===== src/rtl/spi_frame_master.sv =====
// SPI frame master: one DATA_W-bit word per valid/ready handshake, sent MSB-first as whole
// bytes inside a single ss-low window, with MISO captured into o_rx_data over the same frame.
module spi_frame_master #(
  parameter int DATA_W     = 14,
  parameter int CLK_DIV    = 4,
  parameter int GAP_CYCLES = 2,
  parameter bit CPOL       = 1'b0,
  parameter bit CPHA       = 1'b0
) (
  input  logic              clk,
  input  logic              reset,
  input  logic              i_valid,
  input  logic [DATA_W-1:0] i_data,
  output logic              o_ready,
  input  logic              i_abort,
  output logic              o_busy,
  output logic              o_done,
  output logic              o_aborted,
  output logic [DATA_W-1:0] o_rx_data,
  output logic              sclk,
  output logic              mosi,
  input  logic              miso,
  output logic              ss
);

  localparam int NUM_BYTES = (DATA_W + 7) / 8;
  localparam int FRAME_W   = NUM_BYTES * 8;
  localparam int CNT_MAX   = (2 * CLK_DIV > GAP_CYCLES) ? 2 * CLK_DIV : GAP_CYCLES;
  localparam int CNT_W     = (CNT_MAX > 1) ? $clog2(CNT_MAX) : 1;
  localparam int BYTE_W    = (NUM_BYTES > 1) ? $clog2(NUM_BYTES) : 1;

  localparam logic [CNT_W-1:0]  HALF_LAST = CNT_W'(CLK_DIV - 1);
  localparam logic [CNT_W-1:0]  HALF_LEN  = CNT_W'(CLK_DIV);
  localparam logic [CNT_W-1:0]  BIT_LAST  = CNT_W'(2 * CLK_DIV - 1);
  localparam logic [CNT_W-1:0]  GAP_LAST  = CNT_W'(GAP_CYCLES - 1);
  localparam logic [BYTE_W-1:0] LAST_BYTE = BYTE_W'(NUM_BYTES - 1);
  // sclk level during the first half of every bit; the second half is its inverse.
  localparam logic PHASE_A = CPOL ^ CPHA;

  typedef enum logic [2:0] {
    S_IDLE,
    S_SETUP,
    S_SHIFT,
    S_GAP,
    S_HOLD
  } state_t;

  state_t              state_q, state_d;
  logic [CNT_W-1:0]    cnt_q, cnt_d;
  logic [2:0]          bit_q, bit_d;
  logic [BYTE_W-1:0]   byte_q, byte_d;
  logic [FRAME_W-1:0]  tx_q, tx_d;
  logic [DATA_W-1:0]   rx_q, rx_d;
  logic [DATA_W-1:0]   rx_data_d;
  logic                done_d, aborted_d;
  logic                ss_d, sclk_d, mosi_d;

  always_comb begin
    // NOTE: every signal gets a default before any branch, so no latch is inferred.
    state_d   = state_q;
    cnt_d     = cnt_q + 1'b1;
    bit_d     = bit_q;
    byte_d    = byte_q;
    tx_d      = tx_q;
    rx_d      = rx_q;
    rx_data_d = o_rx_data;
    done_d    = 1'b0;
    aborted_d = 1'b0;

    unique case (state_q)
      S_IDLE: begin
        cnt_d = '0;
        if (i_valid) begin
          state_d = S_SETUP;
          tx_d    = FRAME_W'(i_data);
          bit_d   = '0;
          byte_d  = '0;
        end
      end
      S_SETUP: begin
        if (cnt_q == HALF_LAST) begin
          state_d = S_SHIFT;
          cnt_d   = '0;
        end
      end
      S_SHIFT: begin
        // MISO is taken on the edge that moves sclk from phase A to phase B.
        if (cnt_q == HALF_LAST) rx_d = DATA_W'({rx_q, miso});
        if (cnt_q == BIT_LAST) begin
          cnt_d = '0;
          bit_d = bit_q + 3'd1;
          if (bit_q == 3'd7 && byte_q == LAST_BYTE) begin
            state_d = S_HOLD;
          end else begin
            tx_d = tx_q << 1;
            if (bit_q == 3'd7) begin
              byte_d  = byte_q + BYTE_W'(1);
              state_d = (GAP_CYCLES == 0) ? S_SHIFT : S_GAP;
            end
          end
        end
      end
      S_GAP: begin
        if (cnt_q == GAP_LAST) begin
          state_d = S_SHIFT;
          cnt_d   = '0;
        end
      end
      S_HOLD: begin
        if (cnt_q == HALF_LAST) begin
          state_d   = S_IDLE;
          cnt_d     = '0;
          done_d    = 1'b1;
          rx_data_d = rx_q;
        end
      end
      default: state_d = S_IDLE;
    endcase

    // Completion in the same cycle takes priority over an abort.
    if (i_abort && state_q != S_IDLE && !done_d) begin
      state_d   = S_IDLE;
      cnt_d     = '0;
      aborted_d = 1'b1;
    end

    ss_d   = (state_d == S_IDLE);
    sclk_d = (state_d == S_SHIFT) ? ((cnt_d < HALF_LEN) ? PHASE_A : ~PHASE_A) : CPOL;
    mosi_d = (state_d == S_IDLE) ? 1'b0 : tx_d[FRAME_W-1];
  end

  always_ff @(posedge clk) begin
    // NOTE: non-blocking assignments, so every register updates from pre-edge values.
    if (reset) begin
      state_q   <= S_IDLE;
      cnt_q     <= '0;
      bit_q     <= '0;
      byte_q    <= '0;
      // NOTE: the shift registers are a few flops, so they are reset with the rest of the state.
      tx_q      <= '0;
      rx_q      <= '0;
      o_rx_data <= '0;
      o_done    <= 1'b0;
      o_aborted <= 1'b0;
      o_busy    <= 1'b0;
      o_ready   <= 1'b1;
      ss        <= 1'b1;
      sclk      <= CPOL;
      mosi      <= 1'b0;
    end else begin
      state_q   <= state_d;
      cnt_q     <= cnt_d;
      bit_q     <= bit_d;
      byte_q    <= byte_d;
      tx_q      <= tx_d;
      rx_q      <= rx_d;
      o_rx_data <= rx_data_d;
      o_done    <= done_d;
      o_aborted <= aborted_d;
      o_busy    <= (state_d != S_IDLE);
      o_ready   <= (state_d == S_IDLE);
      ss        <= ss_d;
      sclk      <= sclk_d;
      mosi      <= mosi_d;
    end
  end

endmodule


===== config.mk =====
export PLATFORM = asap7
export DESIGN_NAME = spi_frame_master
export DESIGN_NICKNAME = d
export VERILOG_FILES = /design/src/rtl/spi_frame_master.sv
export SDC_FILE = /design/constraint.sdc
export NUM_CORES = 1
export LEC_CHECK = 0
export ABC_CLOCK_PERIOD_IN_PS = 830
export BUFFER_PORTS_ARGS = -buffer_cell BUFx4_ASAP7_75t_R
export CORE_MARGIN = 2
export CORE_UTILIZATION = 35
export CORNER = WC
export DETAILED_ROUTE_END_ITERATION = 10
export HOLD_SLACK_MARGIN = 3.0
export SLEW_MARGIN = 20
export SYNTH_ARGS = -nofsm -noshare
export SYNTH_HDL_FRONTEND = slang
export SYNTH_SLANG_ARGS = --single-unit

===== constraint.sdc =====
# times in ps, capacitances in fF
create_clock -name clk -period 830 [get_ports clk]
set_input_delay 166 -clock clk [delete_from_list [all_inputs] [get_ports clk]]
set_output_delay 166 -clock clk [all_outputs]
set_load 2 [all_outputs]

==> results.yml, run 1 <==
synthesis:
  synth_area_leaders: "DFFHQNx1, OA211x2, NAND2x1"
  yosys.area.top_type: "DFFHQNx1"
  syn_inst: 343
  netlist_area_um2: 42.4
  synth-seq-cells: 60
  yosysSeqAreaShare_pct: 41.3
  ys_warn_count: 1
  ys_top_cells_by_count: "DFFHQNx1, INVx1, NAND2x1"
  async_flop_share_pct: 0
  synth_cell_type_count: 33
  synth.avg_cell_area_um2: 0.124
  synth_flop_cell: "DFFHQNx1"
  netlist.area_leader.share_pct: 41.3
  syn-num-nets: 362
final_layout:
  diodes: 0
  syn2layout_area_growth_pct: 9.56
  drive_gt1_share_pct: 35.0
  final_nets: 360
  fill_cells: 592
timing:
  clock_skew_ps: 6.16
  finalSetupTns_ps: 0
  post-route-min-period_ps: 499
  setup_viol: 0
  period_share_pct: 60.1
  fmax_mhz: 2010
  rsz0062_at_grt: "false"
  fin_ws_ps: 331
  finalMaxSlewViolations: 0
  worstMarginPinSlew_ps: 203
  relSlewSlack_pct: 36.6
  hold_violations: 0
global_route:
  grt_usage_pct: 3.93
  gr-max-usage-layer: "M2"
  grt_pass1_wl_mm: 1.18
  grt.m3_usage_pct: 7.05
  grt_util_m4_pct: 1.69
  gr-total-overflow: 0
  m2_usage_pct: 8.51
  grt_max_degree: 46
  grt_pass1_vias: 2499
power_and_ir_drop:
  irDropWorstVdd_uv: 1410
  power_density_nw_per_um2: 3090
  leakagePower_nw: 625
cts:
  htree_levels: 3
  cts_made_buffers: 9
  cts_setup_buffers: 0
  cts_buffer_depth: 2
  cts_tree: "done"
  clk_pin_slew_ps: 31
  clock_sinks: 60
  cts_repair_resize_count: 0
  clock_latency_ps: 89
  cts_root_buf: "BUFx4"
  hold_buffers: 0
route:
  vias: 2570
  drc_errors: 0
  ant_nets: 0
  m2_length_um: 293
  wl_per_cell_um: 1.65
  first_pass_iters: 4
  wl_um: 705
  drt_iter0_drc: 62
  wl_m4_um: 49
  wl_m3_um: 318
  avgViaCountPerCell: 6.03
floorplan:
  die_y_um: 15.0
  num_rows: 40
  initial_core_util_pct: 36.0
  core-area_um2: 118
  fp.dieW_um: 15.0
  dieArea_um2: 225
  ios: 40
placed_design:
  gp_congestion: 0.515
  io_buffers: 39
  post-place-ws_ps: 338
  dp_hpwl_um: 491
worst_setup_path:
  critPathCaptureType: "register"
  critPathRequiredTime_ps: 897
  worstSetupPathType: "register to register"
  start_kind: "register"
  crit_arrival_ps: 566
  crit_fanout: 25
hold_path:
  hold_path.class: "register to register"
flow_run:
  cap_violations: 0
run_status:
  run_status: "finished clean"
## path summary, 6_finish.rpt
kind / startpoint / endpoint / slack [ps] / cells after the start
setup / recovery: state_q[1] / o_rx_data[9] / 331 / 5
hold / removal: tx_q[14] / tx_q[14] / 97 / 2
setup reg to reg: state_q[1] / o_rx_data[9] / 331 / 5
hold reg to reg: tx_q[14] / tx_q[14] / 97 / 2
## per-stage QoR
stage	instances	util, %	hold slack [ps]	area [µm²]	total power [mW]
CTS	426	39.4	95.6	46.5	0.145
floorplan	343	-	88.3	42.4	0.0826
detailed placement	410	37.6	94.8	44.3	0.0849
global route	426	39.4	99.9	46.5	0.148
global placement	410	37.6	94.5	44.3	0.0848
finish	426	39.4	96.6	46.5	0.144
## layout by cell type, fill, tap and decap left out
cell	n
DFFHQNx1	60
INVx1	59
BUFx4	48
NAND2x1	34
OA211x2	30
NOR2x1	21
OA21x2	16
AO32x1	14
AND3x1	8
AO21x1	6
OR3x1	6
AND2x2	4
AOI21x1	4
OR2x2	4
OR4x1	3
AND4x1	3
BUFx2	3
INVx2	2
OR5x1	2
AOI211x1	2
BUFx4f	2
BUFx10	2
NAND2x2	1
NAND3x1	1
AND5x2	1
MAJx2	1
AO221x1	1
AND3x4	1
AO31x2	1
AO211x2	1
NOR2x2	1
OAI21x1	1
OR2x6	1
BUFx24	1
INVx3	1
## power by group
part | switching, mW | internal [mW] | total (mW)
registers | 0.00134 | 0.0691 | 0.0706
clock network | 0.0241 | 0.0372 | 0.0613
logic | 0.00543 | 0.00577 | 0.0116
total | 0.0308 | 0.112 | 0.144
## cell families (layout without fill, tap and decap cells)
group	after synthesis	after routing	share of synthesized area [%]
compound gates	76	76	20.8
fa+ha+maj	1	1	0.309
flops	60	60	41.3
simple gates	91	91	20.5
buf+inv	115	118	17.1
## metal layers
layer | vias to the layer above | part of all wire (%)
M3 | 111 | 45
M4 | 37 | 7.0
M2 | 1331 | 42
M7 | - | 0
M1 | 1091 | -
M5 | 0 | 6.2
M6 | 0 | 0
## state kept, by name, indices dropped and copies added, names as in the netlist
register / count
state_q: 3
bit_q: 3
o_aborted: 1
mosi: 1
cnt_q: 3
o_done: 1
sclk: 1
o_rx_data: 14
ss: 1
tx_q: 16
byte_q: 1
o_busy: 1
rx_q: 14
## critical path, cell delays in order (launching register included)
cell	delay, ps
DFFHQNx1	146
NAND2x2	33
OR5x1	114
BUFx2	98
NAND2x1	33
OA211x2	44
## cell type report
class	instances	area, µm²	area share [%]
clock buffer	15	2.07	4.46
tap	80	2.33	5.02
multi-input combinational	168	17.7	38.0
timing repair buffer	41	4.13	8.88
sequential	60	17.5	37.7
clock inverter	1	0.0729	0.157
inverter	61	2.70	5.80
(Power assumes the default switching activity.)
==> inputs of run 2 (changes only) <==
--- a/config.mk
+++ b/config.mk
@@ -5,7 +5,8 @@
 export SDC_FILE = /design/constraint.sdc
 export NUM_CORES = 1
 export LEC_CHECK = 0
-export ABC_CLOCK_PERIOD_IN_PS = 830
+export ABC_AREA = 1
+export ABC_CLOCK_PERIOD_IN_PS = 410
 export BUFFER_PORTS_ARGS = -buffer_cell BUFx4_ASAP7_75t_R
 export CORE_MARGIN = 2
 export CORE_UTILIZATION = 35
==> constraint.sdc (replaced) <==
# times in ps, capacitances in fF
create_clock -name clk -period 410 [get_ports clk]
set_input_delay 82 -clock clk [delete_from_list [all_inputs] [get_ports clk]]
set_output_delay 82 -clock clk [all_outputs]
set_load 2 [all_outputs]
==> run 2 against run 1 <==
Against the previous run:
- setup slack got worse by 310 ps
- die area rose by 0.12%
- combinational power rose to 2.9 times the previous value
- largest cell class unchanged
==> results.yml, run 2 <==
run_status:
  run_status: "finished clean"
worst_setup_path:
  ff2ff_setup_slack_ps: 18
  r2r_cells: 8
  worstSetupPathType: "register to register"
  rr_endpoint: "tx_q[10]"
  crit_fanout: 6
  crit_arrival_ps: 455
  critPathCaptureType: "register"
  critical_path.startpoint: "bit_q[0]"
  start_kind: "register"
  endpoint: "tx_q[10]"
  r2r_start: "bit_q[0]"
  critPathRequiredTime_ps: 472
route:
  avgViaCountPerCell: 5.83
  first_pass_iters: 2
  ant_nets: 0
  drt_iter0_drc: 67
  wl_um: 709
  drc_errors: 0
  vias: 2681
  wl_per_cell_um: 1.54
synthesis:
  synth_area_leaders: "DFFHQNx1, NAND2x1, OA21x2"
  synth-seq-cells: 60
  netlist_area_um2: 42.5
  yosysSeqAreaShare_pct: 41.2
  syn_inst: 330
  synth_cell_type_count: 27
  yosys.area.top_type: "DFFHQNx1"
  yosys.cell_count.top_type: "INVx1"
  async_flop_share_pct: 0
  netlist.area_leader.share_pct: 41.2
  ys_warn_count: 1
  synth.avg_cell_area_um2: 0.129
  ys_top_cells_by_count: "INVx1, DFFHQNx1, NAND2x1"
  syn-num-nets: 349
  synth_flop_cell: "DFFHQNx1"
final_layout:
  drive_gt1_share_pct: 39.7
  regMostFlops: "tx_q"
  reg.largest.list: "tx_q: 16 flops, o_rx_data: 14 flops, rx_q: 14 flops"
  layout_commonest_cell: "INVx1"
  final_cell_mix: "INVx1, DFFHQNx1, BUFx4"
  largest_reg_flops: 16
  final_nets: 394
  diodes: 0
  design_area_um2: 50.0
  syn2layout_area_growth_pct: 17.8
placed_design:
  dp_hpwl_um: 531
  gp_congestion: 0.561
  io_buffers: 39
  dpl_cell_area_um2: 48.1
timing:
  fin_hold_ws_ps: 33.8
  finalMaxSlewViolations: 0
  relSlewSlack_pct: 51.3
  setup_viol: 0
  fmax_mhz: 2550
  worstMarginPinSlew_ps: 156
  clock_skew_ps: 5.66
  post-route-min-period_ps: 392
  rsz0062_at_grt: "false"
  hold_violations: 0
  period_share_pct: 95.7
cts:
  htree_levels: 3
  cts_buffer_depth: 2
  cts_tree: "done"
  clock_sinks: 60
  cts_root_buf: "BUFx4"
  clock_latency_ps: 89
  hold_buffers: 0
  clk_pin_slew_ps: 30
  cts_made_buffers: 9
floorplan:
  ios: 40
  initial_core_util_pct: 35.9
  die_y_um: 15.0
  num_rows: 40
  core-area_um2: 118
  dieArea_um2: 226
  fp.dieW_um: 15.0
power_and_ir_drop:
  sequentialPowerShare_pct: 50.9
  leakagePower_nw: 669
  p_int_mw: 0.212
  power_density_nw_per_um2: 5580
  swShare_pct: 24.0
  irDropWorstVdd_uv: 2250
  clkPwrFrac_pct: 37.2
  pwr-share-comb_pct: 11.9
  p_switching_mw: 0.0672
global_route:
  grt_usage_pct: 3.96
  grt_pass1_wl_mm: 1.16
  gr-total-overflow: 0
  grt_pass1_vias: 2456
  grt_max_degree: 29
hold_path:
  hold_path.class: "input port to register"
flow_run:
  cap_violations: 0
==> run 2: cell types whose count changed after synthesis, moves of 4 or more <==
cell / change
AO32x1: -14
AOI21x1: +18
BUFx3: -15
AOI22x1: +13
NOR2x1: -15
NOR2x2: +4
BUFx2: -7
NAND2x2: +13
OA211x2: -16
OR3x1: -5
OAI21x1: +6
AND3x1: -4
INVx2: +5
OA21x2: +11
==> run 2: how the worst min path moves through the flow <==
stage / from / endpoint / slack (ps) / cells after the start
floorplan: o_rx_data[13] / o_rx_data[13] / 76 / 1
global placement: o_rx_data[13] / o_rx_data[13] / 79 / 1
detailed placement: o_rx_data[13] / o_rx_data[13] / 79 / 1
CTS: i_abort / o_aborted / 33 / 2
global route: i_data[6] / tx_q[6] / 28 / 3
finish: i_abort / o_aborted / 34 / 2
==> run 2: layout make-up <==
class / count / area [µm²]
Clock buffer: 16 / 1.74
Fill cell: 608 / 68.4
Inverter: 68 / 3.06
Multi-Input combinational cell: 172 / 19.4
Sequential cell: 60 / 17.5
Tap cell: 80 / 2.33
Timing Repair Buffer: 64 / 6.05
==> run 2: routing by layer <==
layer  vias to the layer above  GRT usage (%)  wire length (µm)  part of all wire, %
M1                        1124              -                 -                    -
M2                        1421           8.97               313                   44
M3                         103           7.01               318                   45
M4                          33           1.84                51                  7.2
M5                           0           1.69                26                  3.7
M6                           0              0                 0                    0
M7                           -              0                 0                    0
==> run 2: kinds of logic (layout without fill, tap and decap cells) <==
family | after synthesis | count (layout) | synth area share [%]
AO/OA/AOI/OAI | 92 | 92 | 25.2
buffers and inverters | 98 | 148 | 13.2
flip-flops | 60 | 60 | 41.2
AND/OR/NAND/NOR | 80 | 80 | 20.4
==> run 2: worst max-delay path, stage by stage, from the launching register on <==
cell	delay, ps
DFFHQNx1	96
NOR2x1	47
NAND3x1	35
INVx1	39
NOR2x2	32
NOR2x2	24
BUFx3	54
NAND2x2	20
AOI21x1	18
==> run 2: stage by stage <==
step / TNS, ps / utilization, % / std cells / setup WS, ps / total power [mW]
floorplan: -136 / - / 330 / -13.8 / 0.173
global route: 0 / 42.3 / 460 / 1.13 / 0.288
CTS: 0 / 42.1 / 457 / 4.74 / 0.281
detailed placement: 0 / 40.6 / 441 / 10.8 / 0.181
finish: 0 / 42.3 / 460 / 17.7 / 0.279
global placement: 0 / 40.6 / 441 / 12.2 / 0.180
==> run 2: power by group through the flow <==
| stage | Clock (mW) | Sequential [mW] | Combinational (mW) |
|---|---|---|---|
| after floorplan | 0 | 0.147 | 0.0257 |
| after global placement | 0 | 0.147 | 0.0330 |
| after detailed placement | 0 | 0.147 | 0.0331 |
| after CTS | 0.105 | 0.142 | 0.0332 |
| after global routing | 0.111 | 0.142 | 0.0351 |
| final | 0.104 | 0.142 | 0.0332 |
==> run 2: timing repair <==
action                     4_1_cts  5_1_grt
setup endpoints to repair        0       13
resized for setup                0        1
setup buffers                    0        3
==> inputs of run 3 (changes only) <==
--- a/config.mk
+++ b/config.mk
@@ -5,7 +5,6 @@
 export SDC_FILE = /design/constraint.sdc
 export NUM_CORES = 1
 export LEC_CHECK = 0
-export ABC_AREA = 1
 export ABC_CLOCK_PERIOD_IN_PS = 410
 export BUFFER_PORTS_ARGS = -buffer_cell BUFx4_ASAP7_75t_R
 export CORE_MARGIN = 2
==> run 3 against run 2 <==
Against the previous run:
- global-route usage about the same
- non-clock buffer count fell by 3
- critical path depth is 2 lower
- total power grew 9.4%
- clock-buffer cell count decreased by 3
- first-iteration DRC count fell by 6.0%
- critical endpoint is now tx_q[9]
- highest routed layer unchanged
==> results.yml, run 3 (synthesized netlist as in run 1, its figures left out) <==
run_status:
  run_status: "finished clean"
cts:
  cts_setup_buffers: 0
  hold_buffers: 0
  clock_latency_ps: 90
  clk_pin_slew_ps: 31
  clock_sinks: 60
  cts_buffer_depth: 2
  cts_made_buffers: 9
  cts_root_buf: "BUFx4"
  cts_repair_resize_count: 0
  cts_tree: "done"
  htree_levels: 3
timing:
  period_share_pct: 96.2
  hold_violations: 0
  worstMarginPinSlew_ps: 101
  fmax_mhz: 2540
  fin_ws_ps: 15.6
  clock_skew_ps: 5.43
  setup_viol: 0
  finalSetupTns_ps: 0
  fin_hold_ws_ps: 29.0
  rsz0062_at_grt: "false"
  post-route-min-period_ps: 394
  finalMaxSlewViolations: 0
  relSlewSlack_pct: 68.5
route:
  avgViaCountPerCell: 6.00
  wl_um: 718
  first_pass_iters: 4
  drc_errors: 0
  m2_length_um: 300
  wl_m3_um: 332
  ant_nets: 0
  drt_iter0_drc: 63
  wl_m4_um: 53
  wl_per_cell_um: 1.61
  vias: 2677
power_and_ir_drop:
  power_mw: 0.306
  irDropWorstVdd_uv: 2800
  leakagePower_nw: 668
  power_density_nw_per_um2: 6330
placed_design:
  dp_hpwl_um: 529
  gp_congestion: 0.528
  dpl_cell_area_um2: 45.9
  place_inst: 430
  io_buffers: 39
  post-place-ws_ps: 16.4
final_layout:
  regMostFlops: "tx_q"
  reg.largest.list: "tx_q: 16 flops, o_rx_data: 14 flops, rx_q: 14 flops"
  drive_gt1_share_pct: 38.8
  fill_cells: 590
  finish.utilization_pct: 41.0
  syn2layout_area_growth_pct: 13.9
  final_cell_mix: "INVx1, DFFHQNx1, BUFx4"
  final_nets: 380
  largest_reg_flops: 16
  finalNonFillerCells: 446
  diodes: 0
  design_area_um2: 48.3
worst_setup_path:
  r2r_cells: 6
  critPathCaptureType: "register"
  critPathRequiredTime_ps: 480
  worstSetupPathType: "register to register"
  crit_arrival_ps: 465
  crit_fanout: 13
  start_kind: "register"
hold_path:
  hold_path.class: "input port to register"
  hold_path_depth: 2
floorplan:
  fp.dieW_um: 15.0
  num_rows: 40
  dieArea_um2: 225
  core-area_um2: 118
  die_y_um: 15.0
  ios: 40
  initial_core_util_pct: 36.0
global_route:
  grt_pass1_wl_mm: 1.18
  grt_pass1_vias: 2537
  grt_usage_pct: 3.97
  gr-total-overflow: 0
  grt_max_degree: 30
flow_run:
  cap_violations: 0
[run 3: cell count changes in the layout (fill, tap and decap cells not counted), sizes merged, moves of 5 or more]
cell   before  now
AND3        4    9
AO32        0   14
AOI21      22    4
AOI22      13    0
BUF        80   74
NAND2      50   35
NOR2       11   22
OA21       27   16
OA211      14   30
OAI21       7    1
OR3         1    6
[run 3: worst max-delay path, stage by stage (launching register included)]
cell	delay, ps
DFFHQNx1	106
BUFx3	50
NOR2x1	19
AND4x1	66
BUFx3	53
AO32x1	46
OA21x2	32
[run 3: final timing paths]
check	from	slack, ps	endpoint
hold reg to reg	byte_q	94	byte_q
hold / removal	reset	29	tx_q[0]
setup / recovery	state_q[1]	16	tx_q[9]
setup reg to reg	state_q[1]	16	tx_q[9]
[run 3: where the power goes]
part / internal [mW] / switching [mW] / leakage [nW]
clock network: 0.0873 / 0.0512 / 46.3
registers: 0.140 / 0.00208 / 155
logic: 0.0127 / 0.0120 / 467
total: 0.240 / 0.0652 / 668
[run 3: layout make-up]
cell class / count / area [µm²] / area share [%]
clock buffer: 13 / 2.20 / 4.56
clock inverter: 3 / 0.219 / 0.453
inverter: 61 / 2.70 / 5.58
multi-input combinational: 168 / 17.7 / 36.6
sequential: 60 / 17.5 / 36.2
tap: 80 / 2.33 / 4.83
timing repair buffer: 61 / 5.69 / 11.8
[run 3: layer usage]
layer  vias to the layer above  GRT usage, %  share of wire (%)
M7                           -             0                  0
M6                           0             0                  0
M5                           0          1.80                4.5
M4                          36          1.69                7.4
M3                         116          7.29                 46
M2                        1394          8.73                 42
M1                        1131             -                  -
